$ cat config.mk
export PLATFORM = asap7
export DESIGN_NAME = axis_uart
export DESIGN_NICKNAME = d
export VERILOG_FILES = /design/src/rtl/axis_uart.sv
export SDC_FILE = /design/constraint.sdc
export NUM_CORES = 1
export LEC_CHECK = 0
export BUFFER_PORTS_ARGS = -buffer_cell BUFx2_ASAP7_75t_R
export CORE_MARGIN = 1.5
export CORE_UTILIZATION = 45
export CORNER = BC
export DETAILED_ROUTE_END_ITERATION = 7
export GPL_ROUTABILITY_DRIVEN = 0
export PLACE_DENSITY = 0.64
export SETUP_SLACK_MARGIN = 10.0
export SKIP_CTS_REPAIR_TIMING = 1
export SLEW_MARGIN = 25
export SYNTH_ARGS = -nofsm -noshare
export SYNTH_HDL_FRONTEND = slang
export SYNTH_SLANG_ARGS = --single-unit
$ cat constraint.sdc
# times in ps, capacitances in fF
create_clock -name aclk -period 185 [get_ports aclk]
set_input_delay 9.25 -clock aclk [delete_from_list [all_inputs] [get_ports aclk]]
set_output_delay 9.25 -clock aclk [all_outputs]
set_load 5 [all_outputs]
$ cat src/rtl/axis_uart.sv
// 8N1 UART bridge: bytes from s_axis are serialized on uart_tx, frames on uart_rx
// are deserialized into a single-entry holding register that drives m_axis.
module axis_uart #(
    parameter int CLOCK     = 100_000_000,
    parameter int BAUD_RATE = 115200
) (
    input  logic       aclk,
    input  logic       aresetn,
    input  logic       uart_rx,
    output logic       uart_tx,
    output logic [7:0] m_axis_tdata,
    output logic       m_axis_tvalid,
    input  logic       m_axis_tready,
    input  logic [7:0] s_axis_tdata,
    input  logic       s_axis_tvalid,
    output logic       s_axis_tready
);

    localparam int BIT_CYCLES = CLOCK / BAUD_RATE;
    localparam int HALF       = BIT_CYCLES / 2;
    localparam int CNT_W      = $clog2(BIT_CYCLES);
    localparam logic [CNT_W-1:0] CNT_LAST = CNT_W'(BIT_CYCLES - 1);
    localparam logic [CNT_W-1:0] CNT_HALF = CNT_W'(HALF - 1);

    typedef enum logic [1:0] {TX_IDLE, TX_START, TX_DATA, TX_STOP} tx_state_t;
    typedef enum logic [1:0] {RX_IDLE, RX_START, RX_DATA, RX_STOP} rx_state_t;

    tx_state_t        tx_state, tx_state_nxt;
    logic [CNT_W-1:0] tx_cnt;
    logic [2:0]       tx_idx;
    logic [7:0]       tx_shift;
    logic             tx_bit_end;
    logic             tx_accept;

    assign tx_bit_end = (tx_cnt == CNT_LAST);
    assign tx_accept  = s_axis_tvalid && s_axis_tready;

    always_comb begin
        tx_state_nxt = tx_state;
        case (tx_state)
            TX_IDLE:  if (tx_accept) tx_state_nxt = TX_START;
            TX_START: if (tx_bit_end) tx_state_nxt = TX_DATA;
            TX_DATA:  if (tx_bit_end && tx_idx == 3'd7) tx_state_nxt = TX_STOP;
            TX_STOP:  if (tx_bit_end) tx_state_nxt = TX_IDLE;
            default:  tx_state_nxt = TX_IDLE;
        endcase
    end

    // uart_tx is registered from the current state, so the line lags the FSM by one clock
    always_ff @(posedge aclk or negedge aresetn) begin
        if (!aresetn) begin
            tx_state      <= TX_IDLE;
            tx_cnt        <= '0;
            tx_idx        <= '0;
            uart_tx       <= 1'b1;
            s_axis_tready <= 1'b0;
        end else begin
            tx_state      <= tx_state_nxt;
            s_axis_tready <= (tx_state_nxt == TX_IDLE);
            tx_cnt        <= (tx_state == TX_IDLE || tx_bit_end) ? '0 : tx_cnt + CNT_W'(1);
            if (tx_state == TX_DATA && tx_bit_end)
                tx_idx <= tx_idx + 3'd1;
            case (tx_state)
                TX_START: uart_tx <= 1'b0;
                TX_DATA:  uart_tx <= tx_shift[0];
                default:  uart_tx <= 1'b1;
            endcase
        end
    end

    always_ff @(posedge aclk) begin
        if (tx_state == TX_IDLE && tx_accept)
            tx_shift <= s_axis_tdata;
        else if (tx_state == TX_DATA && tx_bit_end)
            tx_shift <= {1'b0, tx_shift[7:1]};
    end

    // sync stage 0 -> 1: metastability guard on the asynchronous serial input
    logic rx_sync_p0, rx_sync_p1;

    always_ff @(posedge aclk or negedge aresetn) begin
        if (!aresetn) begin
            rx_sync_p0 <= 1'b1;
            rx_sync_p1 <= 1'b1;
        end else begin
            rx_sync_p0 <= uart_rx;
            rx_sync_p1 <= rx_sync_p0;
        end
    end

    rx_state_t        rx_state, rx_state_nxt;
    logic [CNT_W-1:0] rx_cnt;
    logic [2:0]       rx_idx;
    logic [7:0]       rx_shift;
    logic             rx_sample;
    logic             rx_done;

    assign rx_sample = (rx_state == RX_START) ? (rx_cnt == CNT_HALF) : (rx_cnt == CNT_LAST);
    assign rx_done   = (rx_state == RX_STOP) && rx_sample && rx_sync_p1;

    always_comb begin
        rx_state_nxt = rx_state;
        case (rx_state)
            RX_IDLE:  if (!rx_sync_p1) rx_state_nxt = RX_START;
            RX_START: if (rx_sample) rx_state_nxt = rx_sync_p1 ? RX_IDLE : RX_DATA;
            RX_DATA:  if (rx_sample && rx_idx == 3'd7) rx_state_nxt = RX_STOP;
            RX_STOP:  if (rx_sample) rx_state_nxt = RX_IDLE;
            default:  rx_state_nxt = RX_IDLE;
        endcase
    end

    always_ff @(posedge aclk or negedge aresetn) begin
        if (!aresetn) begin
            rx_state <= RX_IDLE;
            rx_cnt   <= '0;
            rx_idx   <= '0;
        end else begin
            rx_state <= rx_state_nxt;
            rx_cnt   <= (rx_state == RX_IDLE || rx_sample) ? '0 : rx_cnt + CNT_W'(1);
            if (rx_state == RX_DATA && rx_sample)
                rx_idx <= rx_idx + 3'd1;
        end
    end

    always_ff @(posedge aclk) begin
        if (rx_state == RX_DATA && rx_sample)
            rx_shift <= {rx_sync_p1, rx_shift[7:1]};
    end

    // A completed byte is dropped while an unconsumed byte is still held
    always_ff @(posedge aclk or negedge aresetn) begin
        if (!aresetn) begin
            m_axis_tvalid <= 1'b0;
            m_axis_tdata  <= '0;
        end else if (rx_done && (!m_axis_tvalid || m_axis_tready)) begin
            m_axis_tvalid <= 1'b1;
            m_axis_tdata  <= rx_shift;
        end else if (m_axis_tvalid && m_axis_tready) begin
            m_axis_tvalid <= 1'b0;
        end
    end

endmodule

### After elaboration in Yosys (flattened, before gate mapping)

Cells that the tools add are included.

| storage, ports and cells | value |
|---|---|
| flip-flop bits (word level) | 59 |
| input bits | 13 |
| logic and storage cells | 72 |

| cells by class | value |
|---|---|
| add/sub/neg operators | 4 |
| eq/ne operators | 15 |
| mux-type cells | 19 |
| reduce and logical (&&, ||, !) cells | 20 |

Operators with widths:

| cell | count |
|---|---|
| $add 10x1->10 const B | 2 |
| $eq 10x10->1 const B | 2 |
| $mux 10 | 2 |
| $mux 2 | 9 |
| $mux 8 | 2 |
| $pmux 2 s4 | 2 |
| $eq 10x9->1 const B | 1 |
| $logic_and 1x1->1 | 10 |
| $eq 2x2->1 const B | 4 |
| $ne 2x2->1 const B | 4 |
| $add 3x1->3 const B | 2 |
| $eq 3x3->1 const B | 2 |
| $logic_not 2->1 | 3 |
| $eq 2x1->1 const B | 2 |
| $reduce_and 4->1 | 1 |
| $reduce_bool 2->1 | 2 |
| $logic_or 1x1->1 | 3 |
| $mux 1 | 3 |
| $pmux 1 s2 | 1 |
| $logic_not 1->1 | 1 |

### Longest topological paths before layout

Gate-level depths: netlist of run 1.

| depth | value |
|---|---|
| depth in word-level cells | 6 |
| depth in mapped cells | 7 |
| gate-level depth less buffers | 5 |

### Least setup slack after synthesis of run 1

No wires, ideal clock.

| timing path | value |
|---|---|
| path type | register to register |
| start point | register rx_cnt[2] |
| end point | register m_axis_tvalid |
| library setup time | 14.6 ps |
| data arrival time | 189.5 ps |
| setup slack | -19.2 ps |
| stages on the path, launching flop included | 8 |
| buffers on the path | 2 |
| path through | DFFASRHQNx1 > NAND2x1 > OR4x1 > BUFx6f > OR5x1 > BUFx6f > NOR2x2 > OR2x2 |

| between the ends | value |
|---|---|
| longest elaborated chain between the ends | 6 |

RTL lines:

| element | line | RTL |
|---|---|---|
| from (decl) | 92 | `logic [CNT_W-1:0] rx_cnt;` |
| from (signal assigned) | 119 | `rx_cnt <= (rx_state == RX_IDLE \|\| rx_sample) ? '0 : rx_cnt + CNT_W'(1);` |
| $eq 10x10->1 or $eq 10x9->1 (tied branches) | 98 | `assign rx_sample = (rx_state == RX_START) ? (rx_cnt == CNT_HALF) : (rx_cnt == CNT_LAST);` |
| $mux 1 (*) | 98 |  |
| $logic_and 1x1->1 (*) (2 in series) | 99 | `assign rx_done = (rx_state == RX_STOP) && rx_sample && rx_sync_p1;` |
| $logic_and 1x1->1 (*) | 135 | `end else if (rx_done && (!m_axis_tvalid \|\| m_axis_tready)) begin` |
| $mux 1 or $reduce_bool 2->1 (tied branches) | n/a |  |
| to (signal assigned) | 133 | `m_axis_tvalid <= 1'b0;` |
| to (signal assigned) | 136 | `m_axis_tvalid <= 1'b1;` |
| to (signal assigned) | 139 | `m_axis_tvalid <= 1'b0;` |
| to (decl) | 12 | `output logic m_axis_tvalid,` |

Mark *: on every way between the ends. The rest lies on a longest branch, timed or not.
A chain may end at the register's enable or synchronous reset.

### Worst setup path in the final report of run 1

| timing path | value |
|---|---|
| start point | register rx_cnt[4] |
| end point | register rx_cnt[7] |

| between the ends | value |
|---|---|
| longest elaborated chain between the ends | 4 |

RTL lines:

| element | line |
|---|---|
| branches (longest 3 deep; another with $add 10x1->10) | n/a |
| $mux 10 (*) | 119 |

Every way passes the cells marked *.

==> results of run 1 <==
## worst register-to-register path, delay by kind of cell (launching register included)
family | cells | stage delay (ps)
XOR/XNOR | 1 | 20
buffers and inverters | 1 | 17
flip-flops | 1 | 53
AND/OR/NAND/NOR | 3 | 85
## power by group
part           switching (mW)  total [mW]  internal [mW]  leakage, nW
logic                  0.0939       0.196          0.102         24.7
clock network           0.182       0.392          0.210         1.39
registers              0.0326       0.474          0.441         6.84
## per-stage QoR
stage	cell area, sq um	setup TNS, ps	std cells	utilization	power, mW
floorplan	41.9	-99.3	296	-	0.608
global placement	47.9	-5.90	413	0.555	0.669
global route	53.1	-43.2	468	0.616	1.09
finish	53.1	-3.24	468	0.616	1.06
detailed placement	47.9	-12.5	413	0.555	0.671
CTS	49.6	-50.3	429	0.575	1.05
## sequential cells by signal, summed over array words and instances, names as in the netlist
name	count
rx_sync_p0	1
m_axis_tdata	8
tx_idx	3
tx_cnt	10
rx_sync_p1	1
rx_idx	3
rx_cnt	10
tx_state	2
tx_shift	8
s_axis_tready	1
uart_tx	1
m_axis_tvalid	1
rx_state	2
rx_shift	8
## placed cells by master, fill, tap and decap left out, types with 2 or more instances in the layout
master,instances
AND2x2,7
AND3x1,20
AND4x1,2
AO21x1,2
AOI21x1,25
BUFx2,55
BUFx3,43
BUFx4f,3
BUFx6f,6
DFFASRHQNx1,43
DFFHQNx1,16
INVx1,23
INVx3,2
NAND2x1,23
NOR2x1,4
NOR2x2,3
NOR3x1,2
OA211x2,8
OA21x2,19
OAI21x1,6
OR2x2,6
OR3x1,8
OR4x1,5
OR5x1,5
TIEHIx1,43
XNOR2x2,2
XOR2x2,7
## worst paths after layout
check | depth (start not counted) | slack (ps) | start | endpoint
worst min-delay path | 5 | 3 | s_axis_tdata[5] | tx_shift[5]
worst min register to register | 1 | 31 | rx_sync_p0 | rx_sync_p1
max in group asynchronous | 5 | 139 | aresetn | tx_cnt[1]
worst max-delay path | 5 | -2 | rx_cnt[4] | rx_cnt[7]
min in group asynchronous | 5 | 6 | aresetn | uart_tx
worst max register to register | 5 | -2 | rx_cnt[4] | rx_cnt[7]
## cells by family (layout without fill, tap and decap cells)
family,count (synthesis),after routing,share of synthesized area
compound gates,63,63,0.176
buf+inv,32,135,0.0453
other cells,1,43,0.00110
xor+xnor,10,10,0.0406
simple gates,89,90,0.211
flops,59,59,0.526
## routing by layer
metal  track usage  vias to the layer above
M1               -                     1109
M2           0.118                     1545
M3           0.105                      116
M4          0.0210                       21
M5          0.0218                        0
M6               0                        0
M7               0                        -
## layout make-up
class | instances | area share
flip-flops and latches | 59 | 0.395
clock buffers | 14 | 0.0308
repair buffers | 95 | 0.151
multi-input cells | 163 | 0.328
inverters | 24 | 0.0200
well taps | 68 | 0.0373
clock inverters | 2 | 0.00275
tie cells | 43 | 0.0354
==> summary.txt, run 1 <==
Outcome
  – Status: finished, violations left
  – Failing checks: setup timing

Die
  – Die area: 154 sq um
  – I/O pin total: 24
  – Std-Cell Rows: 34
  – Die Ht: 12.4 um
  – Starting Density: 0.462
  – Die X: 12.4 um
  – Core ar.: 86.3 sq um

Clock tree
  – CTS Buf Count: 9
  – Later-pin clock latency in the skew report: 45 ps
  – CTS Sinks: 59
  – Root Buffer: BUFx2
  – CTS HTree Levels: 3
  – CTS tree: built
  – CTS clk-pin slew, worst paths: 24 ps
  – Clock Tree Buf Depth: 2

Timing
  – RSZ-0062 raised after global routing: yes
  – Slew HR: 0.722
  – Setup Viol. Count Final: 2
  – Final WS setup: -2.03 ps
  – Worst-margin pin slew: 89.0 ps
  – Max Slew Vio Count: 0
  – Post-route clock skew: 3.90 ps
  – Final Cycle Share: 1.01
  – Fmax: 5350 MHz
  – Hold Vio Cnt, Final: 0
  – Tmin final: 187 ps
  – Hold Slack: 3.03 ps

Synthesis
  – Distinct cells, synth: 30
  – Synthesized instance count: 254
  – Synth area leader: DFFASRHQNx1
  – Warnings from Yosys: 1
  – Synth Flop Type: DFFASRHQNx1
  – Async set or reset register ratio after synthesis: 0.729
  – Sequential-to-total area share from yosys stat: 0.526
  – Post-Syn Area: 39.9 sq um
  – Syn avg cell area: 0.157 sq um
  – Dominant cells by area after synthesis: DFFASRHQNx1 (41%), DFFHQNx1 (12%), AOI21x1 (7.3%)
  – Post-synth top cells: DFFASRHQNx1 (43), AOI21x1 (25), INVx1 (24)
  – Yosys reg bits: 59
  – Most frequent cell after synthesis: DFFASRHQNx1
  – Proportion of netlist area held by the largest area contributor: 0.409

Setup path
  – Cells along the critical path: OR5x1 -> OR3x1 -> BUFx3 -> XNOR2x2 -> AND2x2
  – Critical Path End Type: flip-flop
  – CP delay by family, top: simple AND/OR/NAND/NOR gates
  – CP startpoint kind: flip-flop
  – Setup CP Type: reg -> reg
  – Max FO, Critical Path: 4
  – Crit-path max cell delay: 53 ps
  – Worst Path Required: 217 ps
  – Buf+Inv Stages, Crit Path: 1
  – Worst Path Arrival: 219 ps
  – Worst path slowest cell: DFFASRHQNx1

Route
  – WL per Instance: 1.45 um
  – WL M3: 343 um
  – Via-to-Cell Ratio: 5.96
  – Via Count: 2,791
  – ANT nets after route: 0
  – WL M2: 261 um
  – DRC viols: 0
  – WL M4: 48 um
  – Detailed Routing Iterations Pass 1: 2
  – Post-Route WL: 678 um
  – DR top layer: M5
  – Drt first-iter violations: 69

Place
  – IO buf count: 23
  – Place WS: -5.81 ps
  – Detailed placement HPWL: 479 um

Final layout
  – Layout area overhead: 33.1%
  – Multi-input gate area: 17.4 sq um
  – Nets: 408
  – Share of layout cells above drive strength 1: 0.420
  – Number of diodes: 0
  – Reg area: 21.0 sq um
  – Fillers: 440

Job
  – Maxcap violations: 0

Global routing
  – Number of global-route vias before repair: 2,489
  – First-pass GRT wire length: 1080 um
  – Largest net degree at the start of global routing: 28
  – Total Routing Usage GR: 0.0542
  – Total gr overflow: 0

Pwr
  – Pwr dens: 20,000 nW/um^2
  – Worst VDD drop: 7140 uV
  – Leakage power: 32.9 nW

Hold path
  – Worst min-delay path class: in -> reg
Note: power is estimated with default switching activity, not from simulation.
==> run 2, diff against run 1 <==
Settings changed: CELL_PAD_IN_SITES_DETAIL_PLACEMENT set to 1, CELL_PAD_IN_SITES_GLOBAL_PLACEMENT set to 1, CORE_UTILIZATION 45 to 44, PLACE_DENSITY 0.64 to 0.74.
==> run 2 against run 1 <==
Effect of this change:
- the flow still finishes with violations (setup timing)
- final cell count decreased by 2.1%
- critical path depth unchanged
- combinational power about the same
- clock skew decreased by 0.39 ps
- register-to-register slack got worse by 4 ps
- non-clock buffer count decreased by 11
==> summary.txt, run 2 (synthesized netlist as in run 1, its figures left out) <==
Final layout
  – Most frequent cells in the layout: BUFx2 (55), DFFASRHQNx1 (43), TIEHIx1 (43)
  – Largest regs: rx_cnt: 10 flops, tx_cnt: 10 flops
  – Fillers: 649
  – Final Cell Area: 52.9 sq um
  – Commonest non-fill, non-tap cell in the layout: BUFx2
  – Nets: 398
  – Layout area overhead: 32.5%
  – Number of diodes: 0
  – Share of layout cells above drive strength 1: 0.405

Setup path
  – Cell mode on critical path: OR3x1
  – Cell count along the critical path: 5
  – Crit-path max cell delay: 59 ps
  – Worst r2r path cells: 5
  – FF-to-FF End: rx_cnt[9]
  – Worst path slowest cell: DFFASRHQNx1
  – Crit path from: rx_cnt[1]
  – Reg2reg start: rx_cnt[1]
  – Worst Path Required: 218 ps
  – Crit path capture: rx_cnt[9]
  – Worst Path Arrival: 224 ps
  – Setup CP Type: reg -> reg
  – Critical Path End Type: flip-flop
  – Buf+Inv Stages, Crit Path: 0
  – Flop2flop setup slack: -6 ps
  – Cells along the critical path: OR5x1 -> OR3x1 -> OR3x1 -> XNOR2x1 -> AND2x2
  – CP delay by family, top: simple AND/OR/NAND/NOR gates
  – CP startpoint kind: flip-flop
  – Max FO, Critical Path: 6

Timing
  – Final WS setup: -6.25 ps
  – Fmax: 5230 MHz
  – Fin Setup TNS: -51.2 ps
  – RSZ-0062 raised after global routing: yes
  – Post-route clock skew: 3.51 ps
  – Max Slew Vio Count: 0
  – Final Cycle Share: 1.03
  – Tmin final: 191 ps
  – Setup Viol. Count Final: 18
  – Worst-margin pin slew: 80.5 ps
  – Slew HR: 0.748
  – Hold Vio Cnt, Final: 0

Die
  – I/O pin total: 24
  – Die Ht: 12.5 um
  – Die area: 157 sq um
  – Std-Cell Rows: 34
  – Die X: 12.5 um
  – Starting Density: 0.457
  – Core ar.: 87.2 sq um

Job
  – Maxcap violations: 0

Hold path
  – Min-Delay Path Depth: 5
  – Worst min-delay path class: in -> reg

Place
  – DP Area: 47.5 sq um
  – Place WS: -7.67 ps
  – Detailed placement HPWL: 518 um
  – IO buf count: 23

Route
  – Via Count: 2,740
  – Via-to-Cell Ratio: 5.98
  – DR top layer: M5
  – ANT nets after route: 0
  – Post-Route WL: 740 um
  – WL M4: 39 um
  – Detailed Routing Iterations Pass 1: 2
  – WL per Instance: 1.62 um
  – Drt first-iter violations: 50
  – WL M2: 279 um
  – WL M3: 392 um
  – DRC viols: 0

Pwr
  – Logic pwr share: 0.166
  – Clock network fraction of design power: 0.434
  – Flop pwr share: 0.399
  – Worst VDD drop: 6240 uV
  – Leakage power: 32.2 nW
  – Pwr dens: 22,600 nW/um^2
  – Sw frac: 0.272
  – NetSw: 0.325 mW
  – Internal power: 0.867 mW

Outcome
  – Status: finished, violations left
  – Failing checks: setup timing

Clock tree
  – Clock Tree Buf Depth: 2
  – CTS clk-pin slew, worst paths: 25 ps
  – CTS HTree Levels: 3
  – CTS tree: built
  – CTS Sinks: 59
  – Root Buffer: BUFx2
  – Later-pin clock latency in the skew report: 46 ps
  – CTS Buf Count: 9

Global routing
  – Total gr overflow: 0
  – Total Routing Usage GR: 0.0574
  – Largest net degree at the start of global routing: 25
  – Number of global-route vias before repair: 2,637
  – First-pass GRT wire length: 1160 um
-- run 2: routing by layer --
layer  vias to the layer above  GRT usage
M1                        1090          -
M2                        1543      0.118
M3                          81      0.118
M4                          26     0.0192
M5                           0     0.0259
M6                           0          0
M7                           -          0
-- run 2: cell type report --
class	instances	area (sq um)	share of cell area
tap	68	1.98	0.0375
multi-input combinational	164	17.5	0.332
clock buffer	14	2.23	0.0422
clock inverter	2	0.175	0.00331
sequential	59	21.0	0.397
tie	43	1.88	0.0356
inverter	24	1.06	0.0201
timing repair buffer	84	7.03	0.133
-- run 2: worst reg2reg max path, stage by stage, from the launching register on --
cell         delay, ps
DFFASRHQNx1         59
OR5x1               42
OR3x1               26
OR3x1               26
XNOR2x1             10
AND2x2              16
-- run 2: how the worst min path moves through the flow --
| stage | slack, ps | to | startpoint |
|---|---|---|---|
| final | 3 | tx_shift[0] | s_axis_tdata[0] |
| after global routing | 0.2 | tx_shift[0] | s_axis_tdata[0] |
| after CTS | -41 | rx_sync_p0 | uart_rx |
| after detailed placement | 10 | rx_sync_p0 | uart_rx |
| after global placement | 10 | rx_sync_p0 | uart_rx |
| after floorplan | -17 | rx_sync_p0 | aresetn |
-- run 2: power by group through the flow --
| stage | combinational [mW] | sequential (mW) | clock, mW |
|---|---|---|---|
| final | 0.198 | 0.476 | 0.517 |
| after global routing | 0.207 | 0.479 | 0.538 |
| after CTS | 0.179 | 0.477 | 0.520 |
| after detailed placement | 0.179 | 0.491 | 0 |
| after global placement | 0.176 | 0.489 | 0 |
| after floorplan | 0.109 | 0.498 | 0 |
-- run 2: per-stage QoR --
| stage | power, mW | utilization | hold slack [ps] | instances |
|---|---|---|---|---|
| floorplan | 0.608 | - | -16.5 | 296 |
| finish | 1.19 | 0.606 | 2.58 | 458 |
| global placement | 0.665 | 0.544 | 10.5 | 408 |
| CTS | 1.18 | 0.572 | -40.7 | 424 |
| detailed placement | 0.669 | 0.544 | 10.5 | 408 |
| global route | 1.22 | 0.606 | 0.183 | 458 |
==> run 3, diff against run 2 <==
Settings changed: CORE_UTILIZATION 44 to 40, PLACE_DENSITY 0.74 to 0.65.
Clock period 185 ps to 180 ps, I/O delays scaled along.
==> run 3 against run 2 <==
Effect of this change:
- wire length rose by 8.4%
- clock power fell by 3%
- setup slack got worse by 6.4 ps
- first-iteration DRC count fell by 16%
- critical path type unchanged
- final cell count rose by 6.8%
- final area rose by 4.6%
- fmax fell by 0.71%
- combinational power rose by 15%
- sequential power rose by 2%
- largest cell class unchanged
- the flow still finishes with violations (setup timing)
- non-clock buffer count rose by 27
==> summary.txt, run 3 (synthesized netlist as in run 1, its figures left out) <==
Clock tree
  – Root Buffer: BUFx2
  – CTS tree: built
  – CTS Sinks: 59
  – CTS HTree Levels: 3
  – Later-pin clock latency in the skew report: 46 ps
  – CTS clk-pin slew, worst paths: 26 ps
  – CTS Buf Count: 9
  – Clock Tree Buf Depth: 2

Setup path
  – Cells along the critical path: BUFx3 -> OR5x1 -> OR3x1 -> OR3x1 -> XNOR2x1 -> AND2x2
  – Reg2reg start: rx_cnt[0]
  – Buf+Inv Stages, Crit Path: 1
  – Crit-path max cell delay: 47 ps
  – Worst r2r path cells: 6
  – Flop2flop setup slack: -13 ps
  – Cell mode on critical path: OR3x1
  – CP delay by family, top: simple AND/OR/NAND/NOR gates
  – Critical Path End Type: flip-flop
  – Worst Path Arrival: 225 ps
  – Max FO, Critical Path: 3
  – Worst path slowest cell: DFFASRHQNx1
  – Worst Path Required: 213 ps
  – CP startpoint kind: flip-flop
  – FF-to-FF End: rx_cnt[9]
  – Setup CP Type: reg -> reg

Timing
  – Slew HR: 0.750
  – Hold Vio Cnt, Final: 0
  – Setup Viol. Count Final: 27
  – Fmax: 5190 MHz
  – Final WS setup: -12.6 ps
  – Max Slew Vio Count: 0
  – Hold Slack: 2.19 ps
  – Final Cycle Share: 1.07
  – RSZ-0062 raised after global routing: yes
  – Tmin final: 193 ps
  – Worst-margin pin slew: 80.1 ps
  – Post-route clock skew: 4.48 ps

Global routing
  – Number of global-route vias before repair: 2,686
  – First-pass GRT wire length: 1200 um
  – Total gr overflow: 0
  – Largest net degree at the start of global routing: 28
  – Total Routing Usage GR: 0.0555

Place
  – Detailed placement HPWL: 542 um
  – DP Area: 48.6 sq um
  – Placed cells: 423
  – IO buf count: 23

Route
  – WL per Instance: 1.64 um
  – Post-Route WL: 802 um
  – WL M4: 40 um
  – Drt first-iter violations: 42
  – Detailed Routing Iterations Pass 1: 4
  – Via-to-Cell Ratio: 5.89
  – ANT nets after route: 0
  – WL M3: 421 um
  – WL M2: 314 um
  – DRC viols: 0
  – Via Count: 2,882

Final layout
  – Layout area overhead: 38.6%
  – Share of layout cells above drive strength 1: 0.446
  – Commonest non-fill, non-tap cell in the layout: BUFx2
  – Final Core Density: 0.572
  – Final cell count without fillers: 489
  – Number of diodes: 0
  – Nets: 425
  – Fillers: 697
  – Final Cell Area: 55.3 sq um
  – Largest regs: rx_cnt: 10 flops, tx_cnt: 10 flops
  – Most frequent cells in the layout: BUFx2 (60), BUFx3 (54), DFFASRHQNx1 (43), TIEHIx1 (43), AOI21x1 (25)

Die
  – Core ar.: 96.6 sq um
  – I/O pin total: 24
  – Die X: 13.0 um
  – Die Ht: 13.0 um
  – Std-Cell Rows: 36
  – Die area: 169 sq um
  – Starting Density: 0.413

Hold path
  – Worst hold start: s_axis_tdata[6]
  – Worst min-delay path class: in -> reg
  – Hold path endpoint: tx_shift[6]
  – Min-Delay Path Depth: 5

Pwr
  – Leakage power: 35.5 nW
  – Worst VDD drop: 6910 uV
  – Final Total Pwr: 1.21 mW
  – Pwr dens: 21,900 nW/um^2

Job
  – Maxcap violations: 0

Outcome
  – Failing checks: setup timing
  – Status: finished, violations left
-- run 3: cell types whose count changed in the layout (fill, tap and decap cells not counted) --
cell     delta
BUFx12      -1
BUFx2       +5
BUFx3      +22
BUFx6f      +2
INVx5       -1
NAND2x1     -2
NAND2x2     +2
NOR2x2      -1
OA21x2      +1
OR5x1       +1
OR5x2       -1
-- run 3: how the worst max path moves through the flow --
stage	from	endpoint	slack, ps	cells after the start
2_1_floorplan	rx_cnt[0]	m_axis_tvalid	-21	6
3_3_place_gp	rx_cnt[7]	rx_idx[0]	-11	6
3_5_place_dp	rx_cnt[7]	rx_idx[0]	-15	6
4_1_cts	rx_cnt[7]	rx_idx[0]	-21	6
5_1_grt	rx_cnt[0]	rx_cnt[9]	-18	6
6_report	rx_cnt[0]	rx_cnt[9]	-13	6
-- run 3: layout make-up --
| class | instances | area (sq um) | share of cell area |
|---|---|---|---|
| Clock buffer | 15 | 2.14 | 0.0388 |
| Clock inverter | 1 | 0.0729 | 0.00132 |
| Inverter | 24 | 1.06 | 0.0193 |
| Multi-Input combinational cell | 164 | 17.6 | 0.318 |
| Sequential cell | 59 | 21.0 | 0.379 |
| Tap cell | 72 | 2.10 | 0.0380 |
| Tie cell | 43 | 1.88 | 0.0340 |
| Timing Repair Buffer | 111 | 9.46 | 0.171 |
-- run 3: report_power, final --
part	internal, mW	total [mW]	switching [mW]
logic	0.118	0.227	0.108
registers	0.453	0.485	0.0316
clock network	0.304	0.500	0.195
-- run 3: metal layers --
metal	GRT usage	vias to the layer above	part of all wire
M7	0	-	0
M6	0	0	0
M5	0.0225	0	0.032
M4	0.0207	28	0.050
M3	0.115	88	0.52
M2	0.113	1620	0.39
M1	-	1146	-
-- run 3: stage by stage --
stage	TNS [ps]	worst slack, ps
after floorplan	-248	-21.3
after global routing	-344	-17.9
after detailed placement	-256	-14.9
after CTS	-406	-20.9
after global placement	-172	-10.6
final	-180	-12.6
-- run 3: tightest hold or removal path, cell delays in order --
cell and delay (ps):
BUFx2 10, BUFx2 12, NAND2x1 7, OA211x2 17, AOI21x1 5
